This run uses the IHP SG13G2 PDK with a modified .lib file. The gates' delay, capacitance and power values were changed, so the results differ from those of the original IHP SG13G2. The other PDK files (.lef, .gds, wire RC) are unchanged.

[config.mk]
export PLATFORM = ihp-sg13g2
export DESIGN_NAME = weight_fetch_unit_flat
export DESIGN_NICKNAME = d
export VERILOG_FILES = /design/src/rtl/weight_fetch_unit_pkg.sv /design/src/rtl/weight_fetch_unit_if.sv /design/src/rtl/weight_fetch_unit_pack.sv /design/src/rtl/weight_fetch_unit.sv /design/src/flat_wrapper.sv
export SDC_FILE = /design/constraint.sdc
export NUM_CORES = 1
export LEC_CHECK = 0
export BUFFER_PORTS_ARGS = -buffer_cell sg13g2_buf_2
export CAP_MARGIN = 20
export CELL_PAD_IN_SITES_DETAIL_PLACEMENT = 1
export CELL_PAD_IN_SITES_GLOBAL_PLACEMENT = 2
export CORE_ASPECT_RATIO = 0.6
export CORE_MARGIN = 22
export CORE_UTILIZATION = 30
export CTS_CLUSTER_DIAMETER = 120
export DETAILED_ROUTE_END_ITERATION = 16
export GPL_ROUTABILITY_DRIVEN = 0
export HOLD_SLACK_MARGIN = 0.12
export LIB_FILES = /design/modified/sg13g2_stdcell_typ_1p20V_25C.lib
export PLACE_DENSITY_LB_ADDON = 0.1
export SLEW_MARGIN = 25
export SYNTH_ARGS = -nofsm -noshare
export SYNTH_HDL_FRONTEND = slang
export SYNTH_SLANG_ARGS = --single-unit
[constraint.sdc]
create_clock -name clk -period 1.62 [get_ports clk]
set_input_delay 0.081 -clock clk [delete_from_list [all_inputs] [get_ports clk]]
set_output_delay 0.081 -clock clk [all_outputs]
set_load 0.1 [all_outputs]
[src/rtl/weight_fetch_unit_pkg.sv]
// Shared types and constants for the weight fetch path.
// The BRAM wrapper uses the same address/data widths.
package weight_fetch_unit_pkg;

    localparam int WEIGHT_ADDR_W = 11;
    localparam int WEIGHT_DATA_W = 8;
    localparam int BRAM_RD_LAT   = 1;

    typedef enum logic [1:0] {
        IDLE   = 2'd0,
        ISSUE  = 2'd1,
        DRAIN  = 2'd2,
        FINISH = 2'd3
    } wfu_state_t;

endpackage

[src/rtl/weight_fetch_unit_if.sv]
// BRAM read port plus PE-array weight stream, bundled for weight_fetch_unit.
// The master side is the fetch unit; the slave side is the BRAM / PE array.
interface weight_fetch_unit_if
    import weight_fetch_unit_pkg::*;
#(
    parameter int ADDR_W = WEIGHT_ADDR_W,
    parameter int DATA_W = WEIGHT_DATA_W,
    parameter int LANES  = 4
);
    logic                      bram_en;
    logic [ADDR_W-1:0]         bram_addr;
    logic [DATA_W-1:0]         bram_dout;
    logic                      wt_valid;
    logic                      wt_ready;
    logic [LANES*DATA_W-1:0]   wt_data;

    modport master (
        output bram_en, bram_addr, wt_valid, wt_data,
        input  bram_dout, wt_ready
    );

    modport slave (
        input  bram_en, bram_addr, wt_valid, wt_data,
        output bram_dout, wt_ready
    );
endinterface

[src/rtl/weight_fetch_unit_pack.sv]
// weight_pack_reg: lane capture register plus the valid/ready output holding register.
// The final lane can be forwarded straight into the output register the cycle it lands.
module weight_pack_reg #(
    parameter int DATA_W = 8,
    parameter int LANES  = 4,
    parameter int LW     = 2
) (
    input  logic                    clk,
    input  logic                    reset,
    input  logic                    cap_en,
    input  logic [LW-1:0]           cap_lane,
    input  logic [DATA_W-1:0]       din,
    input  logic                    xfer,
    input  logic                    wt_ready,
    output logic                    wt_valid,
    output logic [LANES*DATA_W-1:0] wt_data
);
    localparam int VW = LANES * DATA_W;

    logic [VW-1:0] lanes_p1;
    logic [VW-1:0] pack_nxt;

    always_comb begin
        pack_nxt = lanes_p1;
        for (int k = 0; k < LANES; k++) begin
            if (cap_en && (cap_lane == LW'(k))) begin
                pack_nxt[k*DATA_W +: DATA_W] = din;
            end
        end
    end

    // stage p1: pack register (data only, no reset)
    always_ff @(posedge clk) begin
        lanes_p1 <= pack_nxt;
    end

    // stage p2: output holding register
    always_ff @(posedge clk) begin
        if (reset) begin
            wt_valid <= 1'b0;
            wt_data  <= '0;
        end else if (xfer) begin
            wt_valid <= 1'b1;
            wt_data  <= pack_nxt;
        end else if (wt_valid && wt_ready) begin
            wt_valid <= 1'b0;
        end
    end
endmodule

[src/rtl/weight_fetch_unit.sv]
// Streams num_vec packed LANES-byte weight vectors from the weight BRAM to the PE array.
// Optional WEIGHT_FETCH_STALL_CNT_EN adds a saturating stall_cycles counter output.
module weight_fetch_unit
    import weight_fetch_unit_pkg::*;
#(
    parameter int ADDR_W = WEIGHT_ADDR_W,
    parameter int DATA_W = WEIGHT_DATA_W,
    parameter int LANES  = 4,
    parameter int CNT_W  = 16
) (
    input  logic              clk,
    input  logic              reset,
    input  logic              start,
    input  logic [ADDR_W-1:0] base_addr,
    input  logic [CNT_W-1:0]  num_vec,
    output logic              busy,
    output logic              done,
`ifdef WEIGHT_FETCH_STALL_CNT_EN
    output logic [15:0]       stall_cycles,
`endif
    weight_fetch_unit_if.master bus
);
    localparam int LW = (LANES > 1) ? $clog2(LANES) : 1;

    wfu_state_t              state_q, state_d;
    logic [ADDR_W-1:0]       addr_q;
    logic [CNT_W-1:0]        vec_q;
    logic [LW-1:0]           iss_lane_q;
    logic                    rd_vld_p1;
    logic [LW-1:0]           rd_lane_p1;
    logic                    issue, last_issue, xfer;
    logic                    wt_valid;
    logic [LANES*DATA_W-1:0] wt_data;

    assign issue      = (state_q == ISSUE);
    assign last_issue = issue && (iss_lane_q == LW'(LANES - 1));
    // Issue is stalled in DRAIN, so the pack register is free until this transfer happens.
    assign xfer       = (state_q == DRAIN) && (!wt_valid || bus.wt_ready);

    assign bus.bram_en   = issue;
    assign bus.bram_addr = addr_q;
    assign bus.wt_valid  = wt_valid;
    assign bus.wt_data   = wt_data;

    always_comb begin
        state_d = state_q;
        case (state_q)
            IDLE:    if (start) state_d = (num_vec == '0) ? FINISH : ISSUE;
            ISSUE:   if (last_issue) state_d = DRAIN;
            DRAIN:   if (xfer) state_d = (vec_q == CNT_W'(1)) ? FINISH : ISSUE;
            FINISH:  if (!wt_valid) state_d = IDLE;
            default: state_d = IDLE;
        endcase
    end

    // stage p0: control, address issue and the BRAM read-latency valid
    always_ff @(posedge clk) begin
        if (reset) begin
            state_q    <= IDLE;
            addr_q     <= '0;
            vec_q      <= '0;
            iss_lane_q <= '0;
            rd_vld_p1  <= 1'b0;
            busy       <= 1'b0;
            done       <= 1'b0;
        end else begin
            state_q   <= state_d;
            done      <= 1'b0;
            rd_vld_p1 <= issue;
            case (state_q)
                IDLE: if (start) begin
                    addr_q     <= base_addr;
                    vec_q      <= num_vec;
                    iss_lane_q <= '0;
                    busy       <= 1'b1;
                end
                ISSUE: begin
                    addr_q     <= addr_q + ADDR_W'(1);
                    iss_lane_q <= last_issue ? '0 : iss_lane_q + LW'(1);
                end
                DRAIN:  if (xfer) vec_q <= vec_q - CNT_W'(1);
                FINISH: if (!wt_valid) begin
                    done <= 1'b1;
                    busy <= 1'b0;
                end
                default: ;
            endcase
        end
    end

    always_ff @(posedge clk) begin
        rd_lane_p1 <= iss_lane_q;
    end

    weight_pack_reg #(
        .DATA_W (DATA_W),
        .LANES  (LANES),
        .LW     (LW)
    ) u_pack (
        .clk      (clk),
        .reset    (reset),
        .cap_en   (rd_vld_p1),
        .cap_lane (rd_lane_p1),
        .din      (bus.bram_dout),
        .xfer     (xfer),
        .wt_ready (bus.wt_ready),
        .wt_valid (wt_valid),
        .wt_data  (wt_data)
    );

`ifdef WEIGHT_FETCH_STALL_CNT_EN
    function automatic logic [15:0] sat_inc16(input logic [15:0] v);
        return (v == 16'hFFFF) ? v : v + 16'd1;
    endfunction

    logic [15:0] stall_q;

    always_ff @(posedge clk) begin
        if (reset) begin
            stall_q <= '0;
        end else if ((state_q == IDLE) && start) begin
            stall_q <= '0;
        end else if (wt_valid && !bus.wt_ready) begin
            stall_q <= sat_inc16(stall_q);
        end
    end

    assign stall_cycles = stall_q;
`endif
endmodule

[src/flat_wrapper.sv]
// flat-port wrapper written by rule: the top's interface ports become plain ports
module weight_fetch_unit_flat import weight_fetch_unit_pkg::*;
#(
    parameter int ADDR_W = WEIGHT_ADDR_W,
    parameter int DATA_W = WEIGHT_DATA_W,
    parameter int LANES  = 4,
    parameter int CNT_W  = 16
)
  (clk, reset, start, base_addr, num_vec, busy, done, bus_bram_en, bus_bram_addr, bus_wt_valid, bus_wt_data, bus_bram_dout, bus_wt_ready);
  weight_fetch_unit_if #(.ADDR_W(ADDR_W), .DATA_W(DATA_W), .LANES(LANES)) bus_i ();
  input  logic clk;
  input  logic reset;
  input  logic start;
  input  logic [ADDR_W-1:0] base_addr;
  input  logic [CNT_W-1:0] num_vec;
  output logic busy;
  output logic done;
  output wire logic [$bits(bus_i.bram_en)-1:0] bus_bram_en;
  output wire logic [$bits(bus_i.bram_addr)-1:0] bus_bram_addr;
  output wire logic [$bits(bus_i.wt_valid)-1:0] bus_wt_valid;
  output wire logic [$bits(bus_i.wt_data)-1:0] bus_wt_data;
  input wire logic [$bits(bus_i.bram_dout)-1:0] bus_bram_dout;
  input wire logic [$bits(bus_i.wt_ready)-1:0] bus_wt_ready;
  assign bus_bram_en = bus_i.bram_en;
  assign bus_bram_addr = bus_i.bram_addr;
  assign bus_wt_valid = bus_i.wt_valid;
  assign bus_wt_data = bus_i.wt_data;
  assign bus_i.bram_dout = bus_bram_dout;
  assign bus_i.wt_ready = bus_wt_ready;
  weight_fetch_unit #(.ADDR_W(ADDR_W), .DATA_W(DATA_W), .LANES(LANES), .CNT_W(CNT_W)) u_core (.clk(clk), .reset(reset), .start(start), .base_addr(base_addr), .num_vec(num_vec), .busy(busy), .done(done), .bus(bus_i));
endmodule
[ihp-sg13g2_excerpts/config.mk]
# Excerpt of ihp-sg13g2/config.mk
# A value set with ?= is a default, which the design's own settings replace.
export DONT_USE_CELLS += \
sg13g2_lgcp_1 \
sg13g2_sighold \
sg13g2_slgcp_1 \
sg13g2_dfrbp_2
export CORE_MARGIN ?= 17.5
export PLACE_DENSITY ?= 0.65
export MIN_ROUTING_LAYER    ?= Metal2
export MAX_ROUTING_LAYER    ?= Metal5
[ihp-sg13g2_excerpts/tech.lef]
# Excerpt of ihp-sg13g2/lef/sg13g2_tech.lef
LAYER Metal2
  TYPE ROUTING ;
  DIRECTION VERTICAL ;
  PITCH 0.48 ;
  WIDTH 0.20 ;
END Metal2
LAYER Metal3
  TYPE ROUTING ;
  DIRECTION HORIZONTAL ;
  PITCH 0.42 ;
  WIDTH 0.20 ;
END Metal3
LAYER Metal4
  TYPE ROUTING ;
  DIRECTION VERTICAL ;
  PITCH 0.48 ;
  WIDTH 0.20 ;
END Metal4
LAYER Metal5
  TYPE ROUTING ;
  DIRECTION HORIZONTAL ;
  PITCH 0.42 ;
  WIDTH 0.20 ;
END Metal5
# Excerpt of ihp-sg13g2/lef/sg13g2_stdcell.lef
SITE CoreSite
  CLASS CORE ;
  SIZE 0.48 BY 3.78 ;
END CoreSite
[ihp-sg13g2_excerpts/setRC.tcl]
# Excerpt of ihp-sg13g2/setRC.tcl
# Resistance in kohm and capacitance in pF, per um of wire. Final timing uses extracted values instead.
set_layer_rc -layer Metal2 -resistance 2.53519E-03 -capacitance 1.69121E-04
set_layer_rc -layer Metal3 -resistance 1.54329E-03 -capacitance 1.82832E-04
set_layer_rc -layer Metal4 -resistance 6.31424E-04 -capacitance 1.66454E-04
set_layer_rc -layer Metal5 -resistance 6.84051E-04 -capacitance 8.57431E-05
set_wire_rc -signal -resistance 2.07259E-03 -capacitance 1.73072E-04
set_wire_rc -clock -resistance 2.48603E-03 -capacitance 1.44812E-04
[ihp-sg13g2_excerpts/modified/cells.lib]
/* modified .lib (not the original values) */
/* Excerpt of the modified library that the flow read. It holds, for a selection of cell families,
   the type with the most total area after synthesis of run 1. It also covers part of the worst
   setup path after layout of run 1. Some of that path's arcs have their delay table, with only the
   index points near the path's slews and loads. Further tables are examples, with their first few
   index points only. Everything else is left out. */
/* /design/modified/sg13g2_stdcell_typ_1p20V_25C.lib (modified) */
library (sg13g2_stdcell_typ_1p20V_25C) {
  delay_model : table_lookup;
  capacitive_load_unit (1,pf);
  leakage_power_unit : "1pW";
  time_unit : "1ns";
  voltage_unit : "1V";
  nom_voltage : 1.2;
  power_lut_template (POWER_7x7ds1) {
    variable_1 : input_transition_time;
    variable_2 : total_output_net_capacitance;
  }
  lu_table_template (TIMING_DELAY_7x7ds1) {
    variable_1 : input_net_transition;
    variable_2 : total_output_net_capacitance;
  }
  power_lut_template (passive_POWER_7x1ds1) {
    variable_1 : input_transition_time;
  }
  cell (sg13g2_a21oi_1) {
    area : 9.072;
    cell_leakage_power : 114.477;
    pin (Y) {
      direction : "output";
      function : "!((A1*A2)+B1)";
      timing () {
        related_pin : "A1";
        timing_sense : negative_unate;
        timing_type : combinational;
        cell_rise (TIMING_DELAY_7x7ds1) {
          index_1 ("0.0186, 0.0966, 0.174");
          index_2 ("0.001, 0.0234, 0.039");
          values ( \
            "0.0628597, 0.239462, 0.360106", \
            "0.0973481, 0.282957, 0.404169", \
            "0.116227, 0.319526, 0.44228" \
          );
        }
      }
    }
    pin (A1) {
      direction : "input";
      capacitance : 0.00271253;
    }
    pin (A2) {
      direction : "input";
      capacitance : 0.00274454;
    }
    pin (B1) {
      direction : "input";
      capacitance : 0.00259046;
    }
  }
  cell (sg13g2_and3_1) {
    area : 12.7008;
    cell_leakage_power : 130.529;
    pin (X) {
      direction : "output";
      function : "(A*B*C)";
      timing () {
        related_pin : "A";
        timing_sense : positive_unate;
        timing_type : combinational;
        cell_rise (TIMING_DELAY_7x7ds1) {
          index_1 ("0.0186, 0.0966");
          index_2 ("0.001, 0.0234");
          values ( \
            "0.0629303, 0.115856", \
            "0.08519, 0.138473" \
          );
        }
      }
    }
    pin (A) {
      direction : "input";
      capacitance : 0.00276393;
    }
    pin (B) {
      direction : "input";
      capacitance : 0.00274071;
    }
    pin (C) {
      direction : "input";
      capacitance : 0.0027495;
    }
  }
  cell (sg13g2_buf_1) {
    area : 7.2576;
    cell_leakage_power : 77.2219;
    pin (X) {
      direction : "output";
      function : "A";
      timing () {
        related_pin : "A";
        timing_sense : positive_unate;
        timing_type : combinational;
        cell_fall (TIMING_DELAY_7x7ds1) {
          index_1 ("0.0186, 0.0966");
          index_2 ("0.0234, 0.039, 0.0648");
          values ( \
            "0.102496, 0.135635, 0.19016", \
            "0.135029, 0.168231, 0.222799" \
          );
        }
      }
    }
    pin (A) {
      direction : "input";
      capacitance : 0.00278397;
    }
  }
  cell (sg13g2_buf_4) {
    area : 14.5152;
    pin (X) {
      direction : "output";
      function : "A";
      timing () {
        related_pin : "A";
        timing_sense : positive_unate;
        timing_type : combinational;
        cell_rise (TIMING_DELAY_7x7ds1) {
          index_1 ("0.0966, 0.174");
          index_2 ("0.001, 0.0936, 0.156");
          values ( \
            "0.106934, 0.179886, 0.22149", \
            "0.134966, 0.210267, 0.25171" \
          );
        }
      }
    }
    pin (A) {
      direction : "input";
      capacitance : 0.00455364;
    }
  }
  cell (sg13g2_dfrbpq_1) {
    area : 48.9888;
    cell_leakage_power : 530.937;
    pin (Q) {
      direction : "output";
      function : "IQ";
      timing () {
        related_pin : "CLK";
        timing_sense : non_unate;
        timing_type : rising_edge;
        cell_fall (TIMING_DELAY_7x7ds1) {
          index_1 ("0.0186, 0.0966");
          index_2 ("0.001, 0.0234");
          values ( \
            "0.163542, 0.221665", \
            "0.203408, 0.261664" \
          );
        }
      }
    }
    pin (CLK) {
      direction : "input";
      capacitance : 0.00337901;
      internal_power () {
        rise_power (passive_POWER_7x1ds1) {
          index_1 ("0.0186, 0.0966");
          values ( \
            "0.0108259, 0.0104473" \
          );
        }
      }
    }
    pin (D) {
      direction : "input";
      capacitance : 0.00173194;
    }
    pin (RESET_B) {
      direction : "input";
      capacitance : 0.00620573;
    }
    ff (IQ,IQN) {
      clear : "RESET_B'";
      clocked_on : "CLK";
      next_state : "D";
    }
  }
  cell (sg13g2_inv_1) {
    area : 5.4432;
    cell_leakage_power : 47.2524;
    pin (Y) {
      direction : "output";
      function : "!(A)";
    }
    pin (A) {
      direction : "input";
      capacitance : 0.0026954;
    }
  }
  cell (sg13g2_inv_2) {
    area : 7.2576;
    pin (Y) {
      direction : "output";
      function : "!(A)";
      timing () {
        related_pin : "A";
        timing_sense : negative_unate;
        timing_type : combinational;
        cell_rise (TIMING_DELAY_7x7ds1) {
          index_1 ("0.0186, 0.0966, 0.174");
          index_2 ("0.001, 0.0468, 0.078");
          values ( \
            "0.0232463, 0.109593, 0.165814", \
            "0.0437625, 0.164731, 0.223206", \
            "0.0537245, 0.208137, 0.273629" \
          );
        }
      }
    }
    pin (A) {
      direction : "input";
      capacitance : 0.00533439;
    }
  }
  cell (sg13g2_mux2_1) {
    area : 18.144;
    cell_leakage_power : 209.388;
    pin (X) {
      direction : "output";
      function : "(!S*A0)+(S*A1)";
      timing () {
        related_pin : "A0";
        timing_sense : positive_unate;
        timing_type : combinational;
        cell_rise (TIMING_DELAY_7x7ds1) {
          index_1 ("0.0186, 0.0966, 0.174");
          index_2 ("0.001, 0.0234");
          values ( \
            "0.0762072, 0.144328", \
            "0.110464, 0.178905", \
            "0.133775, 0.203078" \
          );
        }
      }
      internal_power () {
        related_pin : "S";
        rise_power (POWER_7x7ds1) {
          index_1 ("0.0186, 0.0966, 0.174");
          index_2 ("0.001, 0.0234, 0.039");
          values ( \
            "0.0061722, 0.00643101, 0.00644971", \
            "0.00611009, 0.00635578, 0.00639549", \
            "0.00608888, 0.00628642, 0.0063283" \
          );
        }
      }
    }
    pin (A0) {
      direction : "input";
      capacitance : 0.00289177;
    }
    pin (A1) {
      direction : "input";
      capacitance : 0.00299999;
    }
    pin (S) {
      direction : "input";
      capacitance : 0.00525232;
    }
  }
  cell (sg13g2_nand2_2) {
    area : 10.8864;
    pin (Y) {
      direction : "output";
      function : "!(A*B)";
      timing () {
        related_pin : "B";
        timing_sense : negative_unate;
        timing_type : combinational;
        cell_fall (TIMING_DELAY_7x7ds1) {
          index_1 ("0.0966, 0.174");
          index_2 ("0.001, 0.0468, 0.078");
          values ( \
            "0.0613704, 0.182064, 0.253976", \
            "0.0756771, 0.215822, 0.290993" \
          );
        }
      }
    }
    pin (A) {
      direction : "input";
      capacitance : 0.00592712;
    }
    pin (B) {
      direction : "input";
      capacitance : 0.00605592;
    }
  }
  cell (sg13g2_nand3_1) {
    area : 9.072;
    cell_leakage_power : 115.084;
    pin (Y) {
      direction : "output";
      function : "!(A*B*C)";
    }
    pin (A) {
      direction : "input";
      capacitance : 0.00305256;
    }
    pin (B) {
      direction : "input";
      capacitance : 0.00319006;
    }
    pin (C) {
      direction : "input";
      capacitance : 0.00315792;
    }
  }
  cell (sg13g2_nor2_1) {
    area : 7.2576;
    cell_leakage_power : 57.2172;
    pin (Y) {
      direction : "output";
      function : "!(A+B)";
      timing () {
        related_pin : "A";
        timing_sense : negative_unate;
        timing_type : combinational;
        cell_rise (TIMING_DELAY_7x7ds1) {
          index_1 ("0.0186, 0.0966, 0.174");
          index_2 ("0.001, 0.0234");
          values ( \
            "0.039431, 0.162542", \
            "0.061674, 0.191798", \
            "0.0737599, 0.217324" \
          );
        }
      }
      internal_power () {
        related_pin : "B";
        rise_power (POWER_7x7ds1) {
          index_1 ("0.0186, 0.0966, 0.174");
          index_2 ("0.001, 0.0234");
          values ( \
            "0.00208262, 0.00247215", \
            "0.00200484, 0.002236", \
            "0.00214851, 0.00221537" \
          );
        }
      }
    }
    pin (A) {
      direction : "input";
      capacitance : 0.00285824;
    }
    pin (B) {
      direction : "input";
      capacitance : 0.00274392;
    }
  }
  cell (sg13g2_o21ai_1) {
    area : 9.072;
    cell_leakage_power : 124.107;
    pin (Y) {
      direction : "output";
      function : "!((A1+A2)*B1)";
      timing () {
        related_pin : "A1";
        timing_sense : negative_unate;
        timing_type : combinational;
        cell_rise (TIMING_DELAY_7x7ds1) {
          index_1 ("0.0186, 0.0966, 0.174");
          index_2 ("0.001, 0.0234");
          values ( \
            "0.0862255, 0.288479", \
            "0.122999, 0.330281", \
            "0.14691, 0.366057" \
          );
        }
      }
    }
    pin (A1) {
      direction : "input";
      capacitance : 0.00438302;
    }
    pin (A2) {
      direction : "input";
      capacitance : 0.00434278;
    }
    pin (B1) {
      direction : "input";
      capacitance : 0.00417252;
    }
  }
  cell (sg13g2_or4_1) {
    area : 14.5152;
    cell_leakage_power : 103.01;
    pin (X) {
      direction : "output";
      function : "(A+B+C+D)";
      timing () {
        related_pin : "A";
        timing_sense : positive_unate;
        timing_type : combinational;
        cell_rise (TIMING_DELAY_7x7ds1) {
          index_1 ("0.0186, 0.0966, 0.174");
          index_2 ("0.001, 0.0234, 0.039");
          values ( \
            "0.0520135, 0.105637, 0.13966", \
            "0.0851851, 0.138691, 0.172725", \
            "0.108107, 0.162564, 0.196474" \
          );
        }
      }
    }
    pin (A) {
      direction : "input";
      capacitance : 0.00328657;
    }
    pin (B) {
      direction : "input";
      capacitance : 0.00317138;
    }
    pin (C) {
      direction : "input";
      capacitance : 0.00312978;
    }
    pin (D) {
      direction : "input";
      capacitance : 0.00302551;
    }
  }
  cell (sg13g2_tiehi) {
    area : 7.2576;
    cell_leakage_power : 63.292;
    pin (L_HI) {
      direction : "output";
      function : "1";
    }
  }
}
# results with the modified .lib
======== Word-level counts from Yosys, hierarchy flattened ========
Cells that the tools add are included.
word-level totals
  register bits after elaboration ......... 101
cells by class
  eq/ne operators ......................... 12
  muxes and demuxes ....................... 25
  bitwise logic cells ..................... 1
  add/sub/neg operators ................... 3
  reduce and logical (&&, ||, !) cells .... 21
operators with widths
  cell                                                                    number
  16-bit 2-to-1 mux                                                       2
  8-bit 2-to-1 mux                                                        4
  16-bit one-hot mux with 2 select lines                                  1
  11-bit one-hot mux with 2 select lines                                  1
  16-bit by 1-bit equality test with 1-bit output, second input constant  1
  16-bit zero test                                                        1
  2-bit 2-to-1 mux                                                        8
  16-bit by 1-bit subtractor with 16-bit output, second input constant    1
  11-bit by 1-bit adder with 11-bit output, second input constant         1
  11-bit 2-to-1 mux                                                       1
  2-bit equality test, second input constant                              5
  2-bit != test, second input constant                                    4
  2-bit one-hot mux with 4 select lines                                   1
  2-bit nonzero test                                                      4
  1-bit logical AND                                                       7
  3-bit AND reduction                                                     2
  1-bit 2-to-1 mux                                                        5
  2-bit by 1-bit equality test with 1-bit output, second input constant   2
  2-bit zero test                                                         2
  2-bit one-hot mux with 2 select lines                                   1
  4-bit AND reduction                                                     1
  2-bit by 1-bit adder with 2-bit output, second input constant           1
  1-bit one-hot mux with 2 select lines                                   1
  2-bit AND reduction                                                     1
  other kinds (4)                                                         4

======== Depth between registers and ports, before layout ========
Gate-level depths: netlist of run 1.
  depth after elaboration ................. 5
  mapped depth ............................ 9

======== By module ========
Synthesis of run 1 repeated with hierarchy kept, for this count alone.
second synthesis, totals
  cell total of the unflattened synthesis .. 565
  area total of the unflattened synthesis .. 9346.7 sq um
by module, submodules not included
  module             cells each  area each (sq um)  instances
  weight_pack_reg    256         4883.5             1
  weight_fetch_unit  309         4463.2             1

======== Worst setup path after synthesis of run 1 ========
OpenSTA, ideal clock, no wires.
  path kind ............................... register -> register
  start point ............................. register u_core.addr_q[0], in the netlist u_core.bus.bram_addr[0]
  end point ............................... register u_core.addr_q[7], in the netlist u_core.bus.bram_addr[7]
  path slack .............................. 87 ps
  buffers on the path ..................... 0
  data required time ...................... 1458 ps
  arrival ................................. 1371 ps
  cell stages (with the launch flop) ...... 5
  path through ............................ dfrbpq_1 > nand3_1 > nor4_2 > nand3_1 > a221oi_1
between the ends
  word-level cells in the longest chain between the ends .. 2
ends and longest elaborated chain
  item                                      line                     text
  start: declaration                        weight_fetch_unit.sv:26  logic [ADDR_W-1:0] addr_q;
  start signal: assignment                  weight_fetch_unit.sv:72  addr_q <= base_addr;
  start signal: assignment                  weight_fetch_unit.sv:78  addr_q <= addr_q + ADDR_W'(1);
  11-bit by 1-bit adder with 11-bit output  weight_fetch_unit.sv:78
  11-bit one-hot mux with 2 select lines    weight_fetch_unit.sv:70  case (state_q)
Every way passes these cells.
A chain may end at the register's enable or synchronous reset.

======== Worst setup path in the final report of run 1 ========
  start point ............................. register u_core.state_q[1]
  end point ............................... output port bus_bram_en
between the ends
  word-level cells in the longest chain between the ends .. 1
ends and longest elaborated chain
  item                                            line                     text
  start: declaration                              weight_fetch_unit.sv:25  wfu_state_t state_q, state_d;
  start signal: assignment                        weight_fetch_unit.sv:67  state_q <= state_d;
  2-bit by 1-bit equality test with 1-bit output  weight_fetch_unit.sv:35  assign issue = (state_q == ISSUE);
  end: declaration                                flat_wrapper.sv:18       output wire logic [$bits(bus_i.bram_en)-1:0] bus_bram_en;
Every way passes these cells.

======== Cells and area after synthesis of run 1, for the excerpt's cell types ========
cells by type
  library cell      number  total area (sq um)
  dfrbpq_1          101     4947.9
  mux2_1            38      689.5
  nor2_1            94      682.2
  o21ai_1           31      281.2
  a21oi_1           21      190.5
  buf_1             22      159.7
  nand3_1           11      99.8
  inv_1             15      81.6
  and3_1            6       76.2
  or4_1             5       72.6
  buf_4             4       58.1
  inv_2             2       14.5
  nand2_2           1       10.9
  tiehi             1       7.3
  other types (17)  147     1483.7
  total             499     8855.6

======== Worst setup path after layout of run 1, arc by arc ========
Extracted parasitics: loads include the wires, and delays are computed at the effective capacitance, not at the whole load.
launch
  path kind ............................... register -> output
  launch clock arrival .................... 0.3041 ns
arc by arc
  library cell  pins      edge in and out  input wire delay (ns)  slew at the input (ns)  fanout  load capacitance (pF)  arc delay (ns)  arrival at the output (ns)
  dfrbpq_1      CLK to Q  rise to fall     0.0000                 0.0295                  5       0.0187                 0.2148          0.5189
  buf_1         A to X    fall to fall     0.0001                 0.0690                  6       0.0408                 0.1598          0.6789
  inv_2         A to Y    fall to rise     0.0008                 0.1248                  6       0.0385                 0.1561          0.8358
  nand2_2       B to Y    rise to fall     0.0002                 0.1384                  5       0.0288                 0.1485          0.9845
  inv_2         A to Y    fall to rise     0.0002                 0.1206                  7       0.0446                 0.1713          1.1560
  buf_4         A to X    rise to rise     0.0008                 0.1551                  1       0.1030                 0.2082          1.3650
at the end point
  arrival ................................. 1.3665 ns
  data required time ...................... 1.5390 ns
  path slack .............................. 0.1725 ns

# results with the modified .lib
==> out/qor.csv, run 1 <==
metric,value,unit
outcome,"finished, violations left",
failing checks,fanout limit,
fillers,2029,
Horiz. Die Dim,266,um
reg2reg start,u_core.state_q[1],
Total Wirelength,21.5,mm
Clock Latency Late Sink,0.31,ns
CP cell instances,buf_1 -> inv_2 -> nand2_2 -> inv_2 -> buf_4,
R2R cell count,7,
Clock Tree Root,buf_8,
die area,47100,um^2
Post-DRT Antenna Nets,0,
Final Slew Violations,0,
"Data arrival, critical path",1.37,ns
"slowest stage delay, CP",0.21,ns
hold_sp,num_vec[12],
WHS Path Cells,5,
IO Port Bufs,85,
sequential share of the synthesized area,55.9,%
MaxCap Viol Count,0,
crit end category,output port,
setup violators final,0,
placement row count,35,
DRT Metal2 WL,11.3,mm
routed wl Metal4,106,um
synthesized area,8860,um^2
Metal3 routed WL,10.1,mm
Vias/cell,5.43,
Clock transition at path regs,0.03,ns
simple-gate share of the synthesized area,22.5,%
Post-DP Area,10400,um^2
Residual DRC,0,
cell count after synthesis,499,
die height,177,um
Compound-Gate Fraction of Synth Area,9.28,%
CP max-delay cell,dfrbpq_1,
H-tree depth,4,
detailed-placement wirelength estimate,16.6,mm
setup ws final,0.173,ns
DR vias,4084,
largest net degree at the start of global routing,17,
Pre-antenna DRT Iters,4,
Tap Count,0,
largest family of logic cells by synthesized area,simple AND/OR/NAND/NOR gates,
fin crit period,1.45,ns
antenna violations before repair,0,
Worst-Margin Slew,0.654,ns
final non-filler cell total,752,
vias in the first global route,4605,
Tot GR Track Use,6.20,%
global-route wire length before repair,32.9,mm
n_diodes,0,
RSZ-0062 raised after global routing,no,
crit-path most repeated cell,inv_2,
Max VDD drop,5.90,mV
number of synthesized register bits,101,
critical path launch point type,flop,
Core Region,29300,um^2
HP Class,in -> reg,
period utilisation layout,89.4,%
DR iter-0 viols,152,
Max clock buf depth,2,
mux contribution to synthesized area,7.79,%
Multi-input gate area,3510,um^2
Nets,782,
yosys warns,1,
Layout Skew,0.00880,ns
data required time of the critical path,1.54,ns
fmax,0.691,GHz
final hold violation count,0,
share of layout cells above drive strength 1,16.6,%
Cell Pwr Density,694,nW/um^2
Total Neg Setup Slack,0,ns
leakage,1170,nW
Post-Place Cells,691,
kind of critical path,reg -> out,
Setup crit start,u_core.state_q[1],
pins over their fanout limit,1,
Starting Density,30.3,%
Final Cell Area,11800,um^2
Storage cell area,4950,um^2
CP Max Fanout,7,
cts bufs inserted,17,
CTS tree,done,
XOR/XNOR Fraction of Synth Area,0,%
Design Power,8.15,mW
boundary pin count,86,
Cell variety after synth,31,
P&R area growth vs syn,32.7,%
dpl ws,0.158,ns
post-DR wirelength/cell,28.6,um
relative slew slack,73.9,%
total gr overflow,0,
clock sinks,101,
syn_area_per_cell,17.7,um^2
-- placed cells by master, fill, tap and decap left out --
cell type / count
buf_1: 40
nor2b_1: 4
and4_1: 1
buf_16: 16
a22oi_1: 13
tiehi: 101
buf_2: 98
nor3_2: 1
buf_8: 1
nand4_1: 3
nand2_1: 12
a221oi_1: 10
nand2_2: 2
mux2_1: 38
buf_4: 1
dlygate4sd3_1: 32
dfrbpq_1: 101
inv_1: 15
or2_1: 4
nand3b_1: 4
and3_1: 6
or4_1: 5
nor2_2: 2
inv_2: 2
nor2_1: 94
and2_1: 6
nor3_1: 54
a21o_1: 5
o21ai_1: 31
nand2b_1: 7
nand3_1: 11
nor4_1: 9
nor4_2: 2
a21oi_1: 21
-- final timing paths --
path                               end  slack (ns)
setup / recovery           bus_bram_en        0.17
hold / removal        u_core.vec_q[12]        0.13
setup reg to reg     u_core.state_q[1]        0.22
hold reg to reg   u_core.rd_lane_p1[1]        0.27
-- flip-flops by register name, summed over array words and instances (netlist names), 2 cells and up --
name and count:
u_core.bus.bram_addr 11, u_core.vec_q 16, u_core.rd_lane_p1 2, u_core.u_pack.wt_data 32, u_core.u_pack.lanes_p1 32, u_core.state_q 2, u_core.iss_lane_q 2
-- cell type report --
type,count,share of cell area [%]
clock buffers,28,7.23
inverters,17,0.818
multi-input cells,345,29.9
flip-flops and latches,101,42.1
tie cells,101,6.24
repair buffers,160,13.8
-- timing repair --
item                                    in CTS  in global routing
pin swaps                                    0                  2
endpoints found under the hold margin       69                  0
hold buffers                                32                  0
endpoints found under the setup margin       1                  2
gates resized for setup                      1                  1
setup buffers                                0                  1
-- cell usage after synthesis --
library cell,n,area share [%]
nor4_2,2,0.49
mux2_1,38,7.8
nor2_2,2,0.25
nor2_1,94,7.7
nand3b_1,4,0.57
and3_1,6,0.86
nand2_2,1,0.12
tiehi,1,0.082
dfrbpq_1,101,56
nor2b_1,4,0.41
nand2_1,13,1.1
nand2b_1,7,0.72
buf_1,22,1.8
or2_1,4,0.41
o21ai_1,31,3.2
nor3_1,54,5.5
nor3_2,1,0.18
a221oi_1,10,1.6
and2_1,6,0.61
a22oi_1,13,1.6
and4_1,1,0.16
nand3_1,11,1.1
a21oi_1,21,2.2
nand4_1,3,0.37
or4_1,5,0.82
buf_4,4,0.66
inv_1,15,0.92
buf_2,9,0.92
a21o_1,5,0.72
nor4_1,9,1.1
inv_2,2,0.16
-- per-stage QoR --
step / hold WS [ns] / util (%)
after floorplan: 0.218 / -
after global placement: 0.255 / 35.4
after detailed placement: 0.262 / 35.4
after CTS: 0.122 / 40.1
after global routing: 0.133 / 40.1
final: 0.133 / 40.1
-- power breakdown --
part           internal (mW)  switching (mW)
Combinational          0.478            1.39
Sequential              3.99           0.191
Clock                   1.19           0.900
Total                   5.67            2.49
-- routing by layer --
| metal | global-route usage (%) | up-vias | share of wire, % |
|---|---|---|---|
| Metal1 | - | 2222 | - |
| Metal2 | 14.4 | 1843 | 52 |
| Metal3 | 10.7 | 19 | 47 |
| Metal4 | 0 | 0 | 0.49 |
| Metal5 | 0 | - | 0 |
-- critical path, delay by kind of cell (launching register included) --
family	cells	cell delay (ns)
buffers and inverters	4	0.70
flip-flops	1	0.21
AND/OR/NAND/NOR	1	0.15
-- logic make-up after synthesis --
group / after synthesis
compound gates: 80
buf+inv: 52
flops: 101
mux: 38
other cells: 1
simple gates: 227
(Power assumes the default switching activity.)
==> run 2: changes to the inputs <==
--- a/config.mk
+++ b/config.mk
@@ -12,6 +12,7 @@
 export CORE_ASPECT_RATIO = 0.6
 export CORE_MARGIN = 22
 export CORE_UTILIZATION = 30
+export CTS_BUF_LIST = sg13g2_buf_2 sg13g2_buf_4 sg13g2_buf_8
 export CTS_CLUSTER_DIAMETER = 120
 export DETAILED_ROUTE_END_ITERATION = 16
 export GPL_ROUTABILITY_DRIVEN = 0
# results with the modified .lib
==> out/qor.csv, run 2 (same netlist as run 1, synthesis figures left out) <==
metric,value,unit,change
kind of critical path,reg -> out,,
CP cell instances,buf_1 -> inv_2 -> nand2_2 -> inv_2 -> buf_2,,
Tap Count,0,,unchanged
"Data arrival, critical path",1.33,ns,-0.04 ns
failing checks,fanout limit,,
worst hold slack,0.143,ns,+0.0103 ns
Min-Delay Endpoint,u_core.vec_q[9],,
pins over their fanout limit,1,,unchanged
Tot GR Track Use,6.15,%,-0.047 points
Pre-antenna DRT Iters,4,,unchanged
IO Port Bufs,85,,unchanged
setup violators final,0,,unchanged
Post-DRT Antenna Nets,0,,unchanged
H-tree depth,4,,unchanged
RSZ-0062 raised after global routing,no,,
Final Cell Area,11200,um^2,-4.8%
Worst R2R Setup Slack,0.22,ns,about the same
crit end category,output port,,
CTS tree,done,,
reg2reg start,u_core.state_q[1],,
hold_sp,num_vec[9],,
Clock transition at path regs,0.03,ns,about the same
R2R cell count,6,,-1
P&R area growth vs syn,26.3,%,
total gr overflow,0,,unchanged
HP Class,in -> reg,,
Post-DP Area,10400,um^2,unchanged
die area,47100,um^2,unchanged
final hold violation count,0,,unchanged
boundary pin count,86,,unchanged
period utilisation layout,86.9,%,-2.5 points
vias in the first global route,4557,,-1.0%
Total Neg Setup Slack,0,ns,unchanged
"slowest stage delay, CP",0.25,ns,+0.04 ns
WHS Path Cells,3,,-2
global-route wire length before repair,32.6,mm,-0.74%
fin crit period,1.41,ns,-0.0399 ns
Nets,769,,-1.7%
relative slew slack,75.6,%,+1.7 points
Post-Place Cells,691,,unchanged
n_diodes,0,,unchanged
clock sinks,101,,unchanged
die height,177,um,unchanged
Core Region,29300,um^2,unchanged
outcome,"finished, violations left",,
Max VDD drop,4.96,mV,-16%
cts bufs inserted,17,,unchanged
fmax,0.710,GHz,+2.8%
most frequent cells in the layout,"dfrbpq_1, tiehi, buf_2",,
post-DR wirelength/cell,28.8,um,+0.67%
Horiz. Die Dim,266,um,unchanged
leakage,1200,nW,+2.6%
biggest regs,"u_core.u_pack.lanes_p1 x32, u_core.u_pack.wt_data x32, u_core.vec_q x16",,
Vias/cell,5.48,,+0.89%
CP Max Fanout,7,,unchanged
CP max-delay cell,buf_2,,
Clock Latency Late Sink,0.24,ns,-0.07 ns
Layout Skew,0.00940,ns,+0.000601 ns
data required time of the critical path,1.54,ns,about the same
Residual DRC,0,,unchanged
antenna violations before repair,0,,unchanged
Final Slew Violations,0,,unchanged
DR iter-0 viols,138,,-9.2%
share of layout cells above drive strength 1,16.9,%,+0.29 points
detailed-placement wirelength estimate,16.6,mm,unchanged
Worst-Margin Slew,0.612,ns,-0.0420 ns
Total Wirelength,21.3,mm,-1.1%
worst reg2reg path endpoint,u_core.vec_q[4],,
DR vias,4049,,-0.86%
Clock Tree Root,buf_8,,
Cell Pwr Density,666,nW/um^2,-4.0%
critical path launch point type,flop,,
crit-path most repeated cell,inv_2,,
final non-filler cell total,739,,-1.7%
Starting Density,30.3,%,unchanged
placement row count,35,,unchanged
Max clock buf depth,2,,unchanged
largest net degree at the start of global routing,17,,unchanged
MaxCap Viol Count,0,,unchanged
-- run 2: repair_timing --
item | 4_1_cts | 5_1_grt
setup buffers | 0 | 1
hold buffers | 19 | 0
gates resized for setup | 0 | 1
setup endpoints to repair | 0 | 2
endpoints found under the hold margin | 43 | 0
-- run 2: report_power, final --
part / internal [mW] / switching (mW)
combinational: 0.461 / 1.39
clock: 0.664 / 0.756
sequential: 3.99 / 0.190
total: 5.12 / 2.34
-- run 2: area by class of cell --
cell class / count / area [um^2]
inverters: 17 / 96.2
repair buffers: 147 / 1400
fillers: 2067 / 18100
clock buffers: 28 / 501
multi-input cells: 345 / 3510
tie cells: 101 / 733
flip-flops and latches: 101 / 4950
-- run 2: how the worst max path moves through the flow --
| stage | to | depth (start not counted) | slack (ns) | from |
|---|---|---|---|---|
| 2_1_floorplan | u_core.bus.bram_addr[7] | 4 | 0.09 | u_core.bus.bram_addr[0] |
| 3_3_place_gp | u_core.vec_q[4] | 6 | 0.19 | u_core.state_q[1] |
| 3_5_place_dp | u_core.bus.bram_addr[7] | 4 | 0.16 | u_core.bus.bram_addr[0] |
| 4_1_cts | bus_bram_en | 5 | 0.06 | u_core.state_q[1] |
| 5_1_grt | bus_bram_en | 5 | 0.05 | u_core.state_q[1] |
| 6_report | bus_bram_en | 5 | 0.21 | u_core.state_q[1] |
-- run 2: layer usage --
metal	part of all wire [%]	routed length (um)	global-route usage, %	up-vias
Metal1	-	-	-	2199
Metal3	48	10200	10.8	21
Metal4	0.39	82	0	0
Metal2	52	11000	14.1	1829
Metal5	0	0	0	-
-- run 2: worst max-delay path, delay by kind of cell (launching register included) --
family | cells | cell delay (ns)
buffers and inverters | 4 | 0.73
AND/OR/NAND/NOR | 1 | 0.15
flip-flops | 1 | 0.22
-- run 2: metrics by stage --
stage                     setup slack, ns  power (mW)  utilization [%]
after detailed placement            0.158        6.06             35.4
after global routing               0.0499        7.81             38.2
after global placement              0.191        6.03             35.4
after CTS                          0.0612        7.54             38.2
after floorplan                    0.0867        5.57                -
final                               0.212        7.45             38.2
==> run 3: changes to the inputs <==
==> constraint.sdc (replaced) <==
create_clock -name clk -period 1.2 [get_ports clk]
set_input_delay 0.06 -clock clk [delete_from_list [all_inputs] [get_ports clk]]
set_output_delay 0.06 -clock clk [all_outputs]
set_load 0.1 [all_outputs]
# results with the modified .lib
==> out/qor.csv, run 3 (same netlist as run 1, synthesis figures left out) <==
metric,value,unit,change
fmax,0.841,GHz,
die area,47100,um^2,unchanged
DR vias,4258,,+5.2%
DR iter-0 viols,123,,-11%
Multi-input gate area,3600,um^2,+2.6%
P&R area growth vs syn,34.1,%,
Clock Tree Root,buf_8,,
setup violators final,0,,unchanged
Worst-Margin Slew,0.276,ns,-0.336 ns
crit end category,flop,,
"commonest non-fill, non-tap cell in the layout",buf_2,,
Residual DRC,0,,unchanged
Design Power,10.4,mW,+39%
RSZ-0062 raised after global routing,yes,,
"Data arrival, critical path",1.26,ns,-0.07 ns
R2R cell count,8,,+2
total gr overflow,0,,unchanged
die height,177,um,unchanged
DRT Metal2 WL,11.7,mm,+5.8%
Vias/cell,5.36,,-2.1%
final non-filler cell total,794,,+7.4%
clock sinks,101,,unchanged
Starting Density,30.3,%,unchanged
Total Wirelength,21.8,mm,+2.7%
Nets,820,,+6.6%
hold_sp,num_vec[1],,
leakage,1140,nW,-4.7%
period utilisation layout,99.1,%,
Core Region,29300,um^2,unchanged
cts bufs inserted,17,,unchanged
IO Port Bufs,85,,unchanged
Post-Place Cells,727,,+5.2%
Max clock buf depth,2,,unchanged
outcome,"finished, violations left",,
setup ws final,0.0112,ns,-0.201 ns
Clock Latency Late Sink,0.24,ns,about the same
Horiz. Die Dim,266,um,unchanged
most frequent cells in the layout,"buf_2, tiehi, nor2_1",,
HP Class,in -> reg,,
post-DR wirelength/cell,27.5,um,-4.4%
CP Max Fanout,5,,-2
Tap Count,0,,unchanged
detailed-placement wirelength estimate,17.0,mm,+2.4%
MaxCap Viol Count,0,,unchanged
Max VDD drop,14.8,mV,+200%
Cell Pwr Density,872,nW/um^2,+31%
biggest regs,"u_core.u_pack.lanes_p1 x32, u_core.u_pack.wt_data x32, u_core.vec_q x16",,
Final Slew Violations,0,,unchanged
failing checks,fanout limit,,
Pre-antenna DRT Iters,4,,unchanged
dpl ws,-0.168,ns,-0.326 ns
data required time of the critical path,1.27,ns,-0.27 ns
fillers,2083,,+0.77%
Clock transition at path regs,0.04,ns,about the same
Storage cell area,4970,um^2,+0.51%
global-route wire length before repair,33.6,mm,+2.9%
Setup crit start,u_core.state_q[1],,
largest net degree at the start of global routing,17,,unchanged
Worst R2R Setup Slack,0.01,ns,-0.21 ns
final hold violation count,0,,unchanged
H-tree depth,4,,unchanged
share of layout cells above drive strength 1,23.0,%,+6.1 points
Metal3 routed WL,10.1,mm,-0.33%
kind of critical path,reg -> reg,,
Total Neg Setup Slack,0,ns,unchanged
routed wl Metal4,47,um,-43%
Layout Skew,0.00949,ns,+0.0000873 ns
Min-Delay Endpoint,u_core.state_q[1],,
Tot GR Track Use,6.26,%,+0.11 points
WHS Path Cells,4,,+1
top routing layer in use,Metal4,,
reg2reg start,u_core.state_q[1],,
placement row count,35,,unchanged
n_diodes,0,,unchanged
fin crit period,1.19,ns,
Post-DRT Antenna Nets,0,,unchanged
critical path launch point type,flop,,
worst reg2reg path endpoint,u_core.bus.bram_addr[7],,
pins over their fanout limit,1,,unchanged
CTS tree,done,,
relative slew slack,89.0,%,+13 points
antenna violations before repair,0,,unchanged
boundary pin count,86,,unchanged
vias in the first global route,4882,,+7.1%
run 3: cell types whose count changed in the layout (fill, tap and decap cells not counted), sizes merged:
cell,previous run,this run
dlygate4sd3,19,20
inv,17,21
buf,156,206
run 3: stage by stage:
step                      utilization, %  hold slack (ns)  area (um^2)
after floorplan                        -            0.198         9610
after global placement              36.7            0.246        10800
after detailed placement            36.7            0.252        10800
after CTS                           40.1            0.140        11700
after global routing                40.6            0.136        11900
final                               40.6            0.133        11900
run 3: worst max-delay path, stage by stage (launching register included):
cell and delay [ns]:
dfrbpq_2 0.21, buf_8 0.08, or2_1 0.06, nand3_1 0.15
buf_2 0.12, nor2_2 0.09, buf_2 0.10, nor2_2 0.03
a221oi_1 0.19
run 3: power breakdown:
group | switching [mW] | internal [mW]
Clock | 1.05 | 0.904
Combinational | 1.98 | 0.777
Sequential | 0.239 | 5.40
run 3: worst max-delay path by stage:
stage	slack, ns	cells past startpoint	end
2_1_floorplan	-0.08	4	u_core.bus.bram_addr[7]
3_3_place_gp	-0.17	7	u_core.state_q[1]
3_5_place_dp	-0.17	7	u_core.state_q[1]
4_1_cts	-0.005	7	u_core.bus.bram_addr[3]
5_1_grt	-0.07	8	u_core.bus.bram_addr[7]
6_report	0.01	8	u_core.bus.bram_addr[7]
run 3: final cells by class:
class,instances,share of cell area [%]
clock buffer,28,4.22
clock inverter,4,0.183
inverter,17,0.855
multi-input combinational,345,30.3
sequential,101,41.9
tie,101,6.17
timing repair buffer,198,16.4
run 3: routing by layer:
metal / vias up / track usage (%)
Metal5: - / 0
Metal4: 0 / 0
Metal3: 8 / 10.8
Metal2: 1947 / 14.6
Metal1: 2303 / -
run 3: repair_timing:
| action | in CTS | in global routing |
|---|---|---|
| pin swaps | 9 | 18 |
| hold buffers | 20 | 0 |
| setup buffers | 6 | 10 |
| resized for setup | 13 | 19 |
| setup endpoints to repair | 21 | 25 |
| hold endpoints to repair | 47 | 0 |
